### src/rtl/kp_time_entry_if.sv
// Keypad time-entry bus.
//   key_code              : raw keypad code into the controller (0 = released)
//   now_h/now_m/now_s     : committed wall-clock time
//   now_set               : 1-cycle strobe when now_* is committed
//   alarm_h/alarm_m/alarm_s: packed alarm times, slot k at [5k+:5] / [6k+:6]
//   alarm_en              : per-slot enable
//   sel, digit_pos, busy, err : editor status
// slave  = controller side, master = keypad/host side.
interface kp_time_entry_if #(
  parameter int N_ALARM = 2,
  parameter int KEY_W   = 6
);
  localparam int SW = $clog2(N_ALARM + 1);

  logic [KEY_W-1:0]     key_code;
  logic [4:0]           now_h;
  logic [5:0]           now_m;
  logic [5:0]           now_s;
  logic                 now_set;
  logic [5*N_ALARM-1:0] alarm_h;
  logic [6*N_ALARM-1:0] alarm_m;
  logic [6*N_ALARM-1:0] alarm_s;
  logic [N_ALARM-1:0]   alarm_en;
  logic [SW-1:0]        sel;
  logic [2:0]           digit_pos;
  logic                 busy;
  logic                 err;

  modport slave (
    input  key_code,
    output now_h, now_m, now_s, now_set,
    output alarm_h, alarm_m, alarm_s, alarm_en,
    output sel, digit_pos, busy, err
  );

  modport master (
    output key_code,
    input  now_h, now_m, now_s, now_set,
    input  alarm_h, alarm_m, alarm_s, alarm_en,
    input  sel, digit_pos, busy, err
  );
endinterface

### src/rtl/kp_time_entry.sv
// Keypad-driven time-entry controller.
// Edits the wall clock (HH:MM or HH:MM:SS) and N_ALARM alarm slots from a 4x4
// keypad. Each key press (released -> nonzero) produces exactly one event.
// Digits are validated per position; SHIFT is backspace, AD aborts, ENTER
// commits. Committed values change only on ENTER, the RESET key or rst_n.
// Ports:
//   mclk  : system clock
//   rst_n : asynchronous active-low reset
//   bus   : kp_time_entry_if.slave (key input, committed times, status)
module kp_time_entry #(
  parameter int N_ALARM  = 2,
  parameter int WITH_SEC = 0,
  parameter int KEY_W    = 6
) (
  input  logic             mclk,
  input  logic             rst_n,
  kp_time_entry_if.slave   bus
);
  localparam int D  = (WITH_SEC != 0) ? 6 : 4;
  localparam int SW = $clog2(N_ALARM + 1);

  localparam logic [KEY_W-1:0] K_RESET = KEY_W'(1);
  localparam logic [KEY_W-1:0] K_CLOCK = KEY_W'(2);
  localparam logic [KEY_W-1:0] K_ENTER = KEY_W'(3);
  localparam logic [KEY_W-1:0] K_SHIFT = KEY_W'(4);
  localparam logic [KEY_W-1:0] K_ABORT = KEY_W'(8);

  typedef enum logic [1:0] {IDLE, ENTRY, CONFIRM} state_t;

  typedef struct packed {
    logic       valid;
    logic [3:0] value;
  } digit_t;

  // Keypad matrix position -> decimal digit.
  function automatic digit_t decode_digit(input logic [KEY_W-1:0] k);
    digit_t r;
    r.valid = 1'b1;
    case (k)
      KEY_W'(16): r.value = 4'd0;
      KEY_W'(15): r.value = 4'd1;
      KEY_W'(11): r.value = 4'd2;
      KEY_W'(7):  r.value = 4'd3;
      KEY_W'(14): r.value = 4'd4;
      KEY_W'(10): r.value = 4'd5;
      KEY_W'(6):  r.value = 4'd6;
      KEY_W'(13): r.value = 4'd7;
      KEY_W'(9):  r.value = 4'd8;
      KEY_W'(5):  r.value = 4'd9;
      default: begin
        r.valid = 1'b0;
        r.value = 4'd0;
      end
    endcase
    return r;
  endfunction

  // Range rule for digit d at position pos; h1 is the hour tens digit.
  function automatic logic digit_ok(input logic [2:0] pos, input logic [3:0] d,
                                    input logic [3:0] h1);
    case (pos)
      3'd0:       return d <= 4'd2;
      3'd1:       return (h1 != 4'd2) || (d <= 4'd3);
      3'd2, 3'd4: return d <= 4'd5;
      default:    return 1'b1;
    endcase
  endfunction

  state_t               state_q, state_d;
  logic [KEY_W-1:0]     key_q;
  logic [3:0]           dig_q [6];
  logic [3:0]           dig_d [6];
  logic [2:0]           pos_q, pos_d;
  logic [SW-1:0]        sel_q, sel_d;
  logic [4:0]           now_h_q, now_h_d;
  logic [5:0]           now_m_q, now_m_d;
  logic [5:0]           now_s_q, now_s_d;
  logic                 now_set_q, now_set_d;
  logic                 err_q, err_d;
  logic [5*N_ALARM-1:0] al_h_q, al_h_d;
  logic [6*N_ALARM-1:0] al_m_q, al_m_d;
  logic [6*N_ALARM-1:0] al_s_q, al_s_d;
  logic [N_ALARM-1:0]   al_en_q, al_en_d;

  logic   press;
  digit_t dkey;
  logic [4:0] hh;
  logic [5:0] mm, ss;

  assign press = (key_q == '0) && (bus.key_code != '0);
  assign dkey  = decode_digit(bus.key_code);

  // Buffer -> binary fields; position rules keep these within range.
  assign hh = 5'(dig_q[0]) * 5'd10 + 5'(dig_q[1]);
  assign mm = 6'(dig_q[2]) * 6'd10 + 6'(dig_q[3]);
  assign ss = (WITH_SEC != 0) ? 6'(dig_q[4]) * 6'd10 + 6'(dig_q[5]) : 6'd0;

  // NOTE: every variable gets its hold/default value before any branch, so no
  // path leaves one unassigned and no latch is inferred.
  always_comb begin
    state_d   = state_q;
    pos_d     = pos_q;
    sel_d     = sel_q;
    dig_d     = dig_q;
    now_h_d   = now_h_q;
    now_m_d   = now_m_q;
    now_s_d   = now_s_q;
    al_h_d    = al_h_q;
    al_m_d    = al_m_q;
    al_s_d    = al_s_q;
    al_en_d   = al_en_q;
    now_set_d = 1'b0;
    err_d     = 1'b0;

    if (press) begin
      if (bus.key_code == K_RESET) begin
        state_d = IDLE;
        pos_d   = '0;
        sel_d   = '0;
        dig_d   = '{default: '0};
        now_h_d = '0;
        now_m_d = '0;
        now_s_d = '0;
        al_h_d  = '0;
        al_m_d  = '0;
        al_s_d  = '0;
        al_en_d = '0;
      end else begin
        case (state_q)
          IDLE: begin
            if (bus.key_code == K_CLOCK) begin
              sel_d = (sel_q == SW'(N_ALARM)) ? '0 : sel_q + 1'b1;
            end else if (dkey.valid) begin
              dig_d = '{default: '0};
              if (digit_ok(3'd0, dkey.value, 4'd0)) begin
                dig_d[0] = dkey.value;
                pos_d    = 3'd1;
                state_d  = ENTRY;
              end else begin
                err_d = 1'b1;
              end
            end else if (bus.key_code == K_ENTER) begin
              for (int k = 0; k < N_ALARM; k++)
                if (sel_q == SW'(k + 1)) al_en_d[k] = ~al_en_q[k];
            end
          end

          ENTRY: begin
            if (dkey.valid) begin
              if (digit_ok(pos_q, dkey.value, dig_q[0])) begin
                for (int i = 0; i < 6; i++)
                  if (pos_q == 3'(i)) dig_d[i] = dkey.value;
                pos_d = pos_q + 1'b1;
                if (pos_q == 3'(D - 1)) state_d = CONFIRM;
              end else begin
                err_d = 1'b1;
              end
            end else if (bus.key_code == K_SHIFT) begin
              if (pos_q == '0) begin
                state_d = IDLE;
              end else begin
                pos_d = pos_q - 1'b1;
                for (int i = 0; i < 6; i++)
                  if (pos_q == 3'(i + 1)) dig_d[i] = '0;
              end
            end else if (bus.key_code == K_ABORT) begin
              state_d = IDLE;
              pos_d   = '0;
              dig_d   = '{default: '0};
            end
          end

          CONFIRM: begin
            if (dkey.valid) begin
              err_d = 1'b1;
            end else if (bus.key_code == K_SHIFT) begin
              state_d      = ENTRY;
              pos_d        = 3'(D - 1);
              dig_d[D - 1] = '0;
            end else if (bus.key_code == K_ABORT) begin
              state_d = IDLE;
              pos_d   = '0;
              dig_d   = '{default: '0};
            end else if (bus.key_code == K_ENTER) begin
              state_d = IDLE;
              pos_d   = '0;
              if (sel_q == '0) begin
                now_h_d   = hh;
                now_m_d   = mm;
                now_s_d   = ss;
                now_set_d = 1'b1;
              end else begin
                for (int k = 0; k < N_ALARM; k++) begin
                  if (sel_q == SW'(k + 1)) begin
                    al_h_d[5*k +: 5] = hh;
                    al_m_d[6*k +: 6] = mm;
                    al_s_d[6*k +: 6] = ss;
                    al_en_d[k]       = 1'b1;
                  end
                end
              end
            end
          end

          default: state_d = IDLE;
        endcase
      end
    end
  end

  // NOTE: state registers use non-blocking assignment so every flop samples
  // the pre-edge value of its neighbours.
  always_ff @(posedge mclk or negedge rst_n) begin
    if (!rst_n) begin
      state_q   <= IDLE;
      key_q     <= '1;  // a key held through reset release is not a press
      pos_q     <= '0;
      sel_q     <= '0;
      // NOTE: the small digit buffer is reset with everything else; it is six
      // registers, not a RAM, and a clean start keeps commits deterministic.
      dig_q     <= '{default: '0};
      now_h_q   <= '0;
      now_m_q   <= '0;
      now_s_q   <= '0;
      now_set_q <= 1'b0;
      err_q     <= 1'b0;
      al_h_q    <= '0;
      al_m_q    <= '0;
      al_s_q    <= '0;
      al_en_q   <= '0;
    end else begin
      state_q   <= state_d;
      key_q     <= bus.key_code;
      pos_q     <= pos_d;
      sel_q     <= sel_d;
      dig_q     <= dig_d;
      now_h_q   <= now_h_d;
      now_m_q   <= now_m_d;
      now_s_q   <= now_s_d;
      now_set_q <= now_set_d;
      err_q     <= err_d;
      al_h_q    <= al_h_d;
      al_m_q    <= al_m_d;
      al_s_q    <= al_s_d;
      al_en_q   <= al_en_d;
    end
  end

  assign bus.now_h     = now_h_q;
  assign bus.now_m     = now_m_q;
  assign bus.now_s     = now_s_q;
  assign bus.now_set   = now_set_q;
  assign bus.alarm_h   = al_h_q;
  assign bus.alarm_m   = al_m_q;
  assign bus.alarm_s   = al_s_q;
  assign bus.alarm_en  = al_en_q;
  assign bus.sel       = sel_q;
  assign bus.digit_pos = pos_q;
  assign bus.busy      = (state_q != IDLE);
  assign bus.err       = err_q;
endmodule

### src/flat_wrapper.sv
// flat-port wrapper written by rule: the top's interface ports become plain ports
module kp_time_entry_flat 
#(
  parameter int N_ALARM  = 2,
  parameter int WITH_SEC = 0,
  parameter int KEY_W    = 6
)
  (mclk, rst_n, bus_key_code, bus_now_h, bus_now_m, bus_now_s, bus_now_set, bus_alarm_h, bus_alarm_m, bus_alarm_s, bus_alarm_en, bus_sel, bus_digit_pos, bus_busy, bus_err);
  kp_time_entry_if #(.N_ALARM(N_ALARM), .KEY_W(KEY_W)) bus_i ();
  input  logic mclk;
  input  logic rst_n;
  input wire logic [$bits(bus_i.key_code)-1:0] bus_key_code;
  output wire logic [$bits(bus_i.now_h)-1:0] bus_now_h;
  output wire logic [$bits(bus_i.now_m)-1:0] bus_now_m;
  output wire logic [$bits(bus_i.now_s)-1:0] bus_now_s;
  output wire logic [$bits(bus_i.now_set)-1:0] bus_now_set;
  output wire logic [$bits(bus_i.alarm_h)-1:0] bus_alarm_h;
  output wire logic [$bits(bus_i.alarm_m)-1:0] bus_alarm_m;
  output wire logic [$bits(bus_i.alarm_s)-1:0] bus_alarm_s;
  output wire logic [$bits(bus_i.alarm_en)-1:0] bus_alarm_en;
  output wire logic [$bits(bus_i.sel)-1:0] bus_sel;
  output wire logic [$bits(bus_i.digit_pos)-1:0] bus_digit_pos;
  output wire logic [$bits(bus_i.busy)-1:0] bus_busy;
  output wire logic [$bits(bus_i.err)-1:0] bus_err;
  assign bus_i.key_code = bus_key_code;
  assign bus_now_h = bus_i.now_h;
  assign bus_now_m = bus_i.now_m;
  assign bus_now_s = bus_i.now_s;
  assign bus_now_set = bus_i.now_set;
  assign bus_alarm_h = bus_i.alarm_h;
  assign bus_alarm_m = bus_i.alarm_m;
  assign bus_alarm_s = bus_i.alarm_s;
  assign bus_alarm_en = bus_i.alarm_en;
  assign bus_sel = bus_i.sel;
  assign bus_digit_pos = bus_i.digit_pos;
  assign bus_busy = bus_i.busy;
  assign bus_err = bus_i.err;
  kp_time_entry #(.N_ALARM(N_ALARM), .WITH_SEC(WITH_SEC), .KEY_W(KEY_W)) u_core (.mclk(mclk), .rst_n(rst_n), .bus(bus_i));
endmodule
### config.mk
export PLATFORM = asap7
export DESIGN_NAME = kp_time_entry_flat
export DESIGN_NICKNAME = d
export VERILOG_FILES = /design/src/rtl/kp_time_entry_if.sv /design/src/rtl/kp_time_entry.sv /design/src/flat_wrapper.sv
export SDC_FILE = /design/constraint.sdc
export NUM_CORES = 1
export LEC_CHECK = 0
export ABC_AREA = 1
export BUFFER_PORTS_ARGS = -buffer_cell BUFx2_ASAP7_75t_R
export CAP_MARGIN = 0
export CORE_MARGIN = 2
export CORE_UTILIZATION = 46
export CORNER = TC
export DETAILED_ROUTE_END_ITERATION = 10
export GPL_TIMING_DRIVEN = 0
export MAX_ROUTING_LAYER = M5
export PLACE_DENSITY_LB_ADDON = 0.12
export SLEW_MARGIN = 0
export SYNTH_ARGS = -nofsm -noshare
export SYNTH_HDL_FRONTEND = slang
export SYNTH_SLANG_ARGS = --single-unit
### constraint.sdc
# times in ps, capacitances in fF
create_clock -name mclk -period 360 [get_ports mclk]
set_input_delay 54 -clock mclk [delete_from_list [all_inputs] [get_ports mclk]]
set_output_delay 54 -clock mclk [all_outputs]
set_load 2 [all_outputs]
==> flow_metrics.env, run 1 <==
export IMPL_fp_row_count=44
export IMPL_dp_cells=771
export IMPL_synthCells=551
export IMPL_routed_via_density=5.99
export IMPL_critPathMaxStageDelay_ps=56
export IMPL_leakagePower_nw=67.6
export IMPL_dieArea_sq_um=264
export IMPL_place_congestion=0.591
export IMPL_root_buffer="BUFx4"
export IMPL_finalSetupViolCount=0
export IMPL_finalHoldViolCount=0
export IMPL_num_fill_cells=829
export IMPL_finClkSkew_ps=4.90
export IMPL_status="completed"
export IMPL_core_sq_um=144
export IMPL_maxSlewHeadroom_pct=76.8
export IMPL_cts_tree="built"
export IMPL_worstPathArrival_ps=391
export IMPL_crit_family="simple AND/OR/NAND/NOR gates"
export IMPL_drv_slew=0
export IMPL_switching_share_pct=42.9
export IMPL_fin_crit_sh_pct=95.2
export IMPL_pwr_share_clk_pct=33.3
export IMPL_critPathCaptureType="register"
export IMPL_post_place_ws_ps=-21.5
export IMPL_wirelength_um=1420
export IMPL_ys_seq_elements=66
export IMPL_final_min_clock_period_ps=343
export IMPL_wl_per_cell_um=1.78
export IMPL_placement_io_buffers=50
export IMPL_placed_area_sq_um=78.8
export IMPL_ys_types=34
export IMPL_drive_above_1_share_pct=28.2
export IMPL_switching_power_mw=0.184
export IMPL_intPower_mw=0.244
export IMPL_grt_max_degree=67
export IMPL_maxCapViolCount=0
export IMPL_grt_overflow=0
export IMPL_fp_dieW_um=16.3
export IMPL_crit_path_start_kind="register"
export IMPL_fmax_mhz=2920
export IMPL_vdd_drop_max_uv=1610
export IMPL_grt_use_total_pct=8.82
export IMPL_start_util_pct=47.8
export IMPL_dp_hpwl_um=1140
export IMPL_syn_mean_instance_area_sq_um=0.125
export IMPL_pin_count=69
export IMPL_die_h_um=16.3
export IMPL_cts_max_level=3
export IMPL_ys_warn_count=1
export IMPL_clk_path_buf_depth=2
export IMPL_final_cells=797
export IMPL_combPwrFrac_pct=31.6
export IMPL_drc_errors=0
export IMPL_grt_pass1_vias=4525
export IMPL_critical_path_buf_inv_count=2
export IMPL_critPathMaxFanout=7
export IMPL_stdcell_area_sq_um=81.8
export IMPL_clk_latency_ps=65
export IMPL_dr_total_vias=4778
export IMPL_crit_slowest_cell="DFFASRHQNx1"
export IMPL_fin_ws_ps=17.4
export IMPL_rsz0062_at_grt="false"
export IMPL_p_per_area_nw_per_um2=5240
export IMPL_drtIter0Drc=106
export IMPL_crit_type="reg2reg"
export IMPL_cpMostUsedCell="FAx1"
export IMPL_diodes=0
export IMPL_seqPwrFrac_pct=35.2
export IMPL_fin_util_pct=56.6
export IMPL_cts_sinks=66
export IMPL_num_nets_final=716
export IMPL_crit_chain="BUFx2 -> NOR2x1 -> FAx1 -> INVx1 -> FAx1 -> XOR2x2 -> AND2x2 -> OR3x1 -> NAND2x1 -> OA21x2"
export IMPL_yosysSeqAreaShare_pct=36.2
export IMPL_grt_pass1_wl_um=2310
export IMPL_clk_pin_slew_ps=25
export IMPL_max_slew_worst_pin_slew_ps=74.1
export IMPL_syn_cell_area_sq_um=69.0
export IMPL_hold_path_class="in2async"
export IMPL_drt_pass1_iter_count=2
export IMPL_crit_required_ps=408
export IMPL_cts_inserted_buffers=9
export IMPL_syn_to_final_growth_pct=18.4
export IMPL_antenna_left=0
[metal layers]
metal  GRT usage (%)  vias up  wire length, um
M4              2.69       40              145
M2              15.2     2590              555
M5              1.87        0               42
M3              13.3      226              675
M1                 -     1922                -
M7                 -        -                0
M6                 -        0                0
[cells by family after synthesis]
group | after synthesis | synth area share (%)
compound gates | 140 | 22.3
xor+xnor | 8 | 1.86
fa+ha+maj | 4 | 1.18
buf+inv | 139 | 10.7
flops | 66 | 36.2
other cells | 2 | 0.127
simple gates | 192 | 27.6
[power by group through the flow]
stage,registers [mW],clock network (mW),logic [mW]
3_5_place_dp,0.155,0,0.130
2_1_floorplan,0.154,0,0.110
6_report,0.151,0.142,0.135
4_1_cts,0.151,0.144,0.132
5_1_grt,0.151,0.152,0.143
3_3_place_gp,0.155,0,0.129
[through the flow]
| step | power, mW | TNS, ps | hold WS [ps] |
|---|---|---|---|
| 6_report | 0.428 | 0 | 4.39 |
| 3_5_place_dp | 0.285 | -340 | 62.0 |
| 2_1_floorplan | 0.264 | 0 | 27.3 |
| 4_1_cts | 0.427 | -51.6 | 5.31 |
| 3_3_place_gp | 0.284 | -280 | 62.0 |
| 5_1_grt | 0.446 | 0 | 1.45 |
[what timing repair did]
item                                    in CTS  in global routing
hold endpoints to repair                     6                 10
gates resized for setup                      2                  4
endpoints found under the setup margin      16                 30
hold buffers                                 6                  1
setup buffers                                0                  1
[layout by cell type (no fill, tap or decap), drive strengths merged, types with 2 or more instances in the layout]
| cell | n |
|---|---|
| AND2 | 19 |
| AND3 | 9 |
| AND4 | 2 |
| AO21 | 33 |
| AO22 | 7 |
| AOI21 | 13 |
| BUF | 101 |
| DFFASRHQN | 66 |
| FA | 4 |
| INV | 114 |
| NAND2 | 74 |
| NAND3 | 13 |
| NOR2 | 62 |
| NOR3 | 3 |
| OA21 | 23 |
| OAI21 | 60 |
| OAI22 | 2 |
| OR3 | 9 |
| TIEHI | 66 |
| TIELO | 18 |
| XNOR2 | 3 |
| XOR2 | 5 |
[sequential cells by signal (all words and copies together) (netlist names)]
| register | cells |
|---|---|
| u_core.bus.alarm_en | 2 |
| u_core.bus.alarm_h | 10 |
| u_core.bus.alarm_m | 12 |
| u_core.bus.digit_pos | 3 |
| u_core.bus.err | 1 |
| u_core.bus.now_h | 5 |
| u_core.bus.now_m | 6 |
| u_core.bus.now_set | 1 |
| u_core.bus.sel | 2 |
| u_core.dig_q | 16 |
| u_core.key_q | 6 |
| u_core.state_q | 2 |
[area by class of cell]
cell class | count | area, sq um | area share, %
clock buffer | 10 | 0.991 | 1.21
clock inverter | 6 | 0.510 | 0.624
inverter | 108 | 4.94 | 6.05
buffer | 31 | 2.51 | 3.07
sequential | 66 | 25.0 | 30.6
tap | 88 | 2.57 | 3.14
timing repair buffer | 60 | 4.88 | 5.97
tie | 84 | 3.67 | 4.49
multi-input combinational | 344 | 36.7 | 44.8
[synth_stat cells (all sizes together)]
| cell type | n | area (sq um) |
|---|---|---|
| INV | 108 | 4.90 |
| NAND2 | 74 | 6.88 |
| DFFASRHQN | 66 | 25.0 |
| NOR2 | 62 | 6.01 |
| OAI21 | 60 | 7.00 |
| AO21 | 33 | 2.93 |
| BUF | 31 | 2.49 |
| OA21 | 23 | 2.35 |
| AND2 | 19 | 1.66 |
| AOI21 | 13 | 1.52 |
| NAND3 | 13 | 2.08 |
| AND3 | 9 | 0.787 |
| OR3 | 9 | 0.802 |
| AO22 | 7 | 1.02 |
| XOR2 | 5 | 0.802 |
| FA | 4 | 0.816 |
| NOR3 | 3 | 0.481 |
| XNOR2 | 3 | 0.481 |
| AND4 | 2 | 0.219 |
| OAI22 | 2 | 0.292 |
| AND5 | 1 | 0.117 |
| AOI22 | 1 | 0.146 |
| OA22 | 1 | 0.146 |
| TIEHI | 1 | 0.0437 |
| TIELO | 1 | 0.0437 |
[worst register-to-register path, stage delays in order, from the launching register on]
cell	delay (ps)
DFFASRHQNx1	56
BUFx2	32
NOR2x1	23
FAx1	25
INVx1	20
FAx1	29
XOR2x2	34
AND2x2	20
OR3x1	42
NAND2x1	23
OA21x2	24
[final timing paths]
| check | start | end | slack [ps] | cells after the start |
|---|---|---|---|---|
| max | u_core.dig_q[20]$_DFFE_PN0P_ | u_core.bus.alarm_h[9]$_DFFE_PN0P_ | 17 | 10 |
| min | rst_n | u_core.bus.now_m[2]$_DFFE_PN0P_ | 4 | 2 |
| max reg2reg | u_core.dig_q[20]$_DFFE_PN0P_ | u_core.bus.alarm_h[9]$_DFFE_PN0P_ | 17 | 10 |
| min reg2reg | u_core.bus.now_h[4]$_DFFE_PN0P_ | u_core.bus.now_h[4]$_DFFE_PN0P_ | 67 | 2 |
| max in group asynchronous | rst_n | u_core.key_q[2]$_DFF_PN1_ | 267 | 3 |
| min in group mclk | bus_key_code[3] | u_core.key_q[3]$_DFF_PN1_ | 6 | 2 |
(Power assumes the default switching activity.)
==> run 2, diff against run 1 <==
--- a/config.mk
+++ b/config.mk
@@ -9,7 +9,7 @@
 export BUFFER_PORTS_ARGS = -buffer_cell BUFx2_ASAP7_75t_R
 export CAP_MARGIN = 0
 export CORE_MARGIN = 2
-export CORE_UTILIZATION = 46
+export CORE_UTILIZATION = 55
 export CORNER = TC
 export DETAILED_ROUTE_END_ITERATION = 10
 export GPL_TIMING_DRIVEN = 0
==> run 2 against run 1 <==
Compared with the run above: flip-flop and latch count unchanged; die area decreased by 12%; maximum frequency decreased by 0.49%; hold slack got worse by 0.070 ps; non-clock buffer count decreased by 1; routed wire length decreased by 3.2%; total power increased by 4.2%; global-route usage increased by 0.92 points; worst setup slack got worse by 1.7 ps; largest cell class unchanged; largest power group is now clock; highest routed layer unchanged.
==> flow_metrics.env, run 2 (synthesis gave the netlist of run 1 again) <==
export IMPL_crit_required_ps=405
export IMPL_critPathMaxFanout=10
export IMPL_grt_pass1_wl_um=2240
export IMPL_place_congestion=0.622
export IMPL_pin_count=69
export IMPL_dp_cells=763
export IMPL_clk_pin_slew_ps=23
export IMPL_regMostFlops="u_core.dig_q"
export IMPL_finalSetupViolCount=0
export IMPL_switching_power_mw=0.176
export IMPL_placement_io_buffers=50
export IMPL_drtIter0Drc=76
export IMPL_cts_max_level=3
export IMPL_stdcell_area_sq_um=81.7
export IMPL_maxSlewHeadroom_pct=64.3
export IMPL_intPower_mw=0.270
export IMPL_syn_to_final_growth_pct=18.3
export IMPL_antenna_left=0
export IMPL_wl_m4_um=132
export IMPL_switching_share_pct=39.4
export IMPL_rsz0062_at_grt="false"
export IMPL_wl_per_cell_um=1.74
export IMPL_root_buffer="BUFx4"
export IMPL_mostFrequentLayoutCell="INVx1"
export IMPL_dieArea_sq_um=231
export IMPL_maxCapViolCount=0
export IMPL_finalHoldViolCount=0
export IMPL_grt_pass1_vias=4491
export IMPL_fp_dieW_um=15.2
export IMPL_seqPwrFrac_pct=33.8
export IMPL_cts_inserted_buffers=9
export IMPL_fin_crit_sh_pct=95.6
export IMPL_routed_via_density=6.05
export IMPL_highest_layer="M5"
export IMPL_final_cell_mix="INVx1, BUFx2, NAND2x1, DFFASRHQNx1, TIEHIx1"
export IMPL_hold_path_class="in2async"
export IMPL_fmax_mhz=2900
export IMPL_dp_hpwl_um=1110
export IMPL_critPathCaptureType="register"
export IMPL_cts_sinks=66
export IMPL_largest_reg_flops=16
export IMPL_grt_overflow=0
export IMPL_cts_tree="built"
export IMPL_leakagePower_nw=67.9
export IMPL_wirelength_um=1370
export IMPL_vdd_drop_max_uv=2610
export IMPL_finClkSkew_ps=4.38
export IMPL_max_slew_worst_pin_slew_ps=114
export IMPL_die_h_um=15.2
export IMPL_pwr_share_clk_pct=36.2
export IMPL_dr_total_vias=4762
export IMPL_drc_errors=0
export IMPL_status="completed"
export IMPL_fp_row_count=40
export IMPL_num_fill_cells=654
export IMPL_grt_use_total_pct=9.74
export IMPL_clk_latency_ps=63
export IMPL_dr_wl_m3_um=681
export IMPL_grt_max_degree=67
export IMPL_worstPathArrival_ps=389
export IMPL_drive_above_1_share_pct=28.0
export IMPL_placed_area_sq_um=78.6
export IMPL_start_util_pct=57.5
export IMPL_clk_path_buf_depth=2
export IMPL_final_cells=787
export IMPL_core_sq_um=120
export IMPL_final_min_clock_period_ps=344
export IMPL_combPwrFrac_pct=30.1
export IMPL_drt_pass1_iter_count=3
export IMPL_diodes=0
export IMPL_wl_m2_um=519
export IMPL_crit_path_start_kind="register"
export IMPL_drv_slew=0
export IMPL_p_per_area_nw_per_um2=5460
export IMPL_num_nets_final=715
export IMPL_crit_type="reg2reg"
run 2: cell types whose count changed in the layout (fill, tap and decap cells not counted):
cell    before  now
INVx4        4    2
INVx5        0    1
INVx3        3    2
BUFx2       84   83
INVx6        1    0
BUFx8        0    1
BUFx10       0    2
BUFx3        3    2
run 2: critical path: stages, from the launching register on:
cell	delay (ps)
DFFASRHQNx1	57
BUFx2	35
NAND2x2	23
INVx1	15
BUFx2	37
AND3x1	25
OA21x2	23
BUFx2	30
BUFx2	38
NAND2x1	16
OA21x2	24
run 2: power groups by stage:
stage	registers (mW)	logic, mW	clock network, mW
CTS	0.151	0.131	0.164
global placement	0.155	0.128	0
finish	0.151	0.134	0.161
global route	0.151	0.142	0.171
floorplan	0.154	0.110	0
detailed placement	0.155	0.130	0
run 2: per-stage QoR:
stage	total power [mW]	TNS [ps]	utilization (%)	worst slack, ps	hold slack (ps)
after floorplan	0.264	0	-	23.5	27.3
after global placement	0.283	-226	65.4	-15.1	62.2
after detailed placement	0.285	-275	65.4	-16.1	62.2
after CTS	0.445	0	67.3	6.73	0.420
after global routing	0.464	0	68.0	1.68	2.38
final	0.446	0	68.0	15.7	4.32
run 2: area by class of cell:
type / count / area [sq um] / share of cell area, %
plain buffers: 31 / 2.49 / 3.05
clock buffers: 12 / 1.50 / 1.84
clock inverters: 3 / 0.248 / 0.303
inverters: 108 / 4.94 / 6.05
multi-input cells: 344 / 36.7 / 44.9
flip-flops and latches: 66 / 25.0 / 30.6
well taps: 80 / 2.33 / 2.86
tie cells: 84 / 3.67 / 4.50
repair buffers: 59 / 4.81 / 5.89
run 2: what timing repair did:
| action | 4_1_cts | 5_1_grt |
|---|---|---|
| gates cloned | 0 | 0 |
| setup endpoints to repair | 23 | 21 |
| hold buffers | 5 | 1 |
| resized for setup | 2 | 3 |
| hold endpoints to repair | 5 | 1 |
| setup buffers | 1 | 0 |
| pin swaps | 0 | 1 |
run 2: path summary, 6_finish.rpt:
| check | start | depth (start not counted) | endpoint | slack (ps) |
|---|---|---|---|---|
| worst max-delay path | u_core.state_q[0]$_DFFE_PN0P_ | 10 | u_core.bus.alarm_h[6]$_DFFE_PN0P_ | 16 |
| worst min-delay path | rst_n | 1 | u_core.bus.alarm_m[9]$_DFFE_PN0P_ | 4 |
| worst max register to register | u_core.state_q[0]$_DFFE_PN0P_ | 10 | u_core.bus.alarm_h[6]$_DFFE_PN0P_ | 16 |
| worst min register to register | u_core.bus.now_h[3]$_DFFE_PN0P_ | 2 | u_core.bus.now_h[3]$_DFFE_PN0P_ | 67 |
| max in group asynchronous | rst_n | 3 | u_core.key_q[1]$_DFF_PN1_ | 229 |
| min in group mclk | bus_key_code[3] | 2 | u_core.key_q[3]$_DFF_PN1_ | 9 |
run 2: metal layers:
metal	up-vias	GRT usage, %
M4	41	2.54
M5	0	1.83
M3	247	15.2
M2	2556	16.7
M1	1918	-
M6	0	-
M7	-	-
==> run 3, diff against run 2 <==
--- a/config.mk
+++ b/config.mk
@@ -11,10 +11,12 @@
 export CORE_MARGIN = 2
 export CORE_UTILIZATION = 55
 export CORNER = TC
+export CTS_BUF_LIST = BUFx16f_ASAP7_75t_R
 export DETAILED_ROUTE_END_ITERATION = 10
 export GPL_TIMING_DRIVEN = 0
 export MAX_ROUTING_LAYER = M5
 export PLACE_DENSITY_LB_ADDON = 0.12
+export SKIP_CTS_REPAIR_TIMING = 1
 export SLEW_MARGIN = 0
 export SYNTH_ARGS = -nofsm -noshare
 export SYNTH_HDL_FRONTEND = slang
==> run 3 against run 2 <==
Compared with the run above: core utilization increased by 1.0 points; first-iteration DRC count increased by 5.3%; register-to-register slack about the same; die area unchanged; combinational power about the same; via count increased by 1.0%; total power increased by 26%; non-clock buffer count decreased by 5; hold slack improved by 6.4 ps; critical path type unchanged.
==> flow_metrics.env, run 3 (synthesis gave the netlist of run 1 again) <==
export IMPL_status="completed"
export IMPL_drtIter0Drc=80
export IMPL_drc_errors=0
export IMPL_placed_area_sq_um=78.6
export IMPL_cpMostUsedCell="OAI21x1"
export IMPL_final_cell_mix="INVx1, BUFx2, NAND2x1, DFFASRHQNx1, TIEHIx1"
export IMPL_finClkSkew_ps=3.90
export IMPL_clk_path_buf_depth=2
export IMPL_largest_reg_flops=16
export IMPL_num_fill_cells=642
export IMPL_min_delay_start="bus_key_code[3]"
export IMPL_place_congestion=0.622
export IMPL_crit_path_start_kind="register"
export IMPL_clk_pin_slew_ps=12
export IMPL_syn_to_final_growth_pct=20.1
export IMPL_wl_per_cell_um=1.76
export IMPL_maxSlewHeadroom_pct=64.2
export IMPL_r2r_start="u_core.state_q[1]$_DFFE_PN0P_"
export IMPL_grt_use_total_pct=9.75
export IMPL_cp_startpoint="u_core.state_q[1]$_DFFE_PN0P_"
export IMPL_cts_tree="built"
export IMPL_finalHoldViolCount=0
export IMPL_rsz0062_at_grt="false"
export IMPL_leakagePower_nw=70.6
export IMPL_fin_crit_sh_pct=95.8
export IMPL_drv_slew=0
export IMPL_maxCapViolCount=0
export IMPL_num_nets_final=710
export IMPL_finalSetupViolCount=0
export IMPL_crit_type="reg2reg"
export IMPL_pin_count=69
export IMPL_mostFrequentLayoutCell="INVx1"
export IMPL_fp_dieW_um=15.2
export IMPL_multi_input_area_sq_um=36.7
export IMPL_crit_chain="INVx2 -> NAND2x2 -> INVx1 -> BUFx2 -> OA22x2 -> OAI21x1 -> BUFx2 -> OAI21x1 -> NAND2x1 -> OAI21x1"
export IMPL_fp_row_count=40
export IMPL_critPathCaptureType="register"
export IMPL_clk_latency_ps=48
export IMPL_diodes=0
export IMPL_antenna_left=0
export IMPL_grt_pass1_wl_um=2240
export IMPL_grt_pass1_vias=4452
export IMPL_wirelength_um=1380
export IMPL_cts_max_level=3
export IMPL_critPathMaxStageDelay_ps=71
export IMPL_cts_inserted_buffers=9
export IMPL_cts_sinks=66
export IMPL_dr_total_vias=4810
export IMPL_die_h_um=15.2
export IMPL_critPathMaxFanout=10
export IMPL_regArea_sq_um=25.0
export IMPL_hold_path_class="in2reg"
export IMPL_start_util_pct=57.5
export IMPL_drt_pass1_iter_count=4
export IMPL_p_per_area_nw_per_um2=6790
export IMPL_grt_max_degree=67
export IMPL_placement_io_buffers=50
export IMPL_final_min_clock_period_ps=345
export IMPL_root_buffer="BUFx16f"
export IMPL_routed_via_density=6.15
export IMPL_vdd_drop_max_uv=8580
export IMPL_drive_above_1_share_pct=27.5
export IMPL_dieArea_sq_um=231
export IMPL_max_slew_worst_pin_slew_ps=115
export IMPL_fmax_mhz=2900
export IMPL_hold_worst_slack_ps=10.7
export IMPL_dp_hpwl_um=1110
export IMPL_worstPathArrival_ps=369
export IMPL_crit_slowest_cell="DFFASRHQNx1"
export IMPL_crit_family="buffers and inverters"
export IMPL_grt_overflow=0
export IMPL_regMostFlops="u_core.dig_q"
export IMPL_critical_path_buf_inv_count=4
export IMPL_total_power_mw=0.563
export IMPL_crit_required_ps=384
export IMPL_stdcell_area_sq_um=82.9
export IMPL_core_sq_um=120
## run 3: cell count changes in the layout (fill, tap and decap cells not counted), sizes merged
| cell | change |
|---|---|
| BUF | -8 |
| INV | +3 |
## run 3: metrics by stage
step / util, % / instances / TNS [ps] / worst slack [ps]
floorplan: - / 633 / 0 / 23.5
global placement: 65.4 / 763 / -226 / -15.1
detailed placement: 65.4 / 763 / -275 / -16.1
global route: 69.0 / 782 / 0 / 3.01
finish: 69.0 / 782 / 0 / 15.1
CTS: 68.2 / 778 / -107 / -13.5
## run 3: where the power goes
group          internal [mW]  total (mW)  switching [mW]
logic                 0.0443       0.133          0.0889
registers              0.146       0.152         0.00685
clock network          0.177       0.277           0.101
## run 3: final timing paths
kind	end	slack, ps	cells past startpoint
max	u_core.dig_q[17]$_DFFE_PN0P_	15	10
min reg2reg	u_core.bus.now_h[3]$_DFFE_PN0P_	68	2
min	u_core.key_q[3]$_DFF_PN1_	11	1
max reg2reg	u_core.dig_q[17]$_DFFE_PN0P_	15	10
min in group asynchronous	u_core.bus.alarm_m[9]$_DFFE_PN0P_	22	1
max in group asynchronous	u_core.key_q[1]$_DFF_PN1_	210	3
## run 3: routing by layer
layer | vias to the layer above | GRT usage, % | wire length, um
M2 | 2602 | 16.9 | 515
M1 | 1908 | - | -
M6 | 0 | - | 0
M7 | - | - | 0
M5 | 0 | 1.68 | 36
M4 | 34 | 2.65 | 141
M3 | 266 | 15.2 | 685
## run 3: area by class of cell
class                           instances  share of cell area, %
Clock buffer                            9                   3.48
Clock inverter                          6                  0.510
Buffer                                 31                   3.02
Timing Repair Buffer                   54                   5.38
Inverter                              108                   5.96
Multi-Input combinational cell        344                   44.2
Tap cell                               80                   2.81
Sequential cell                        66                   30.2
Tie cell                               84                   4.43
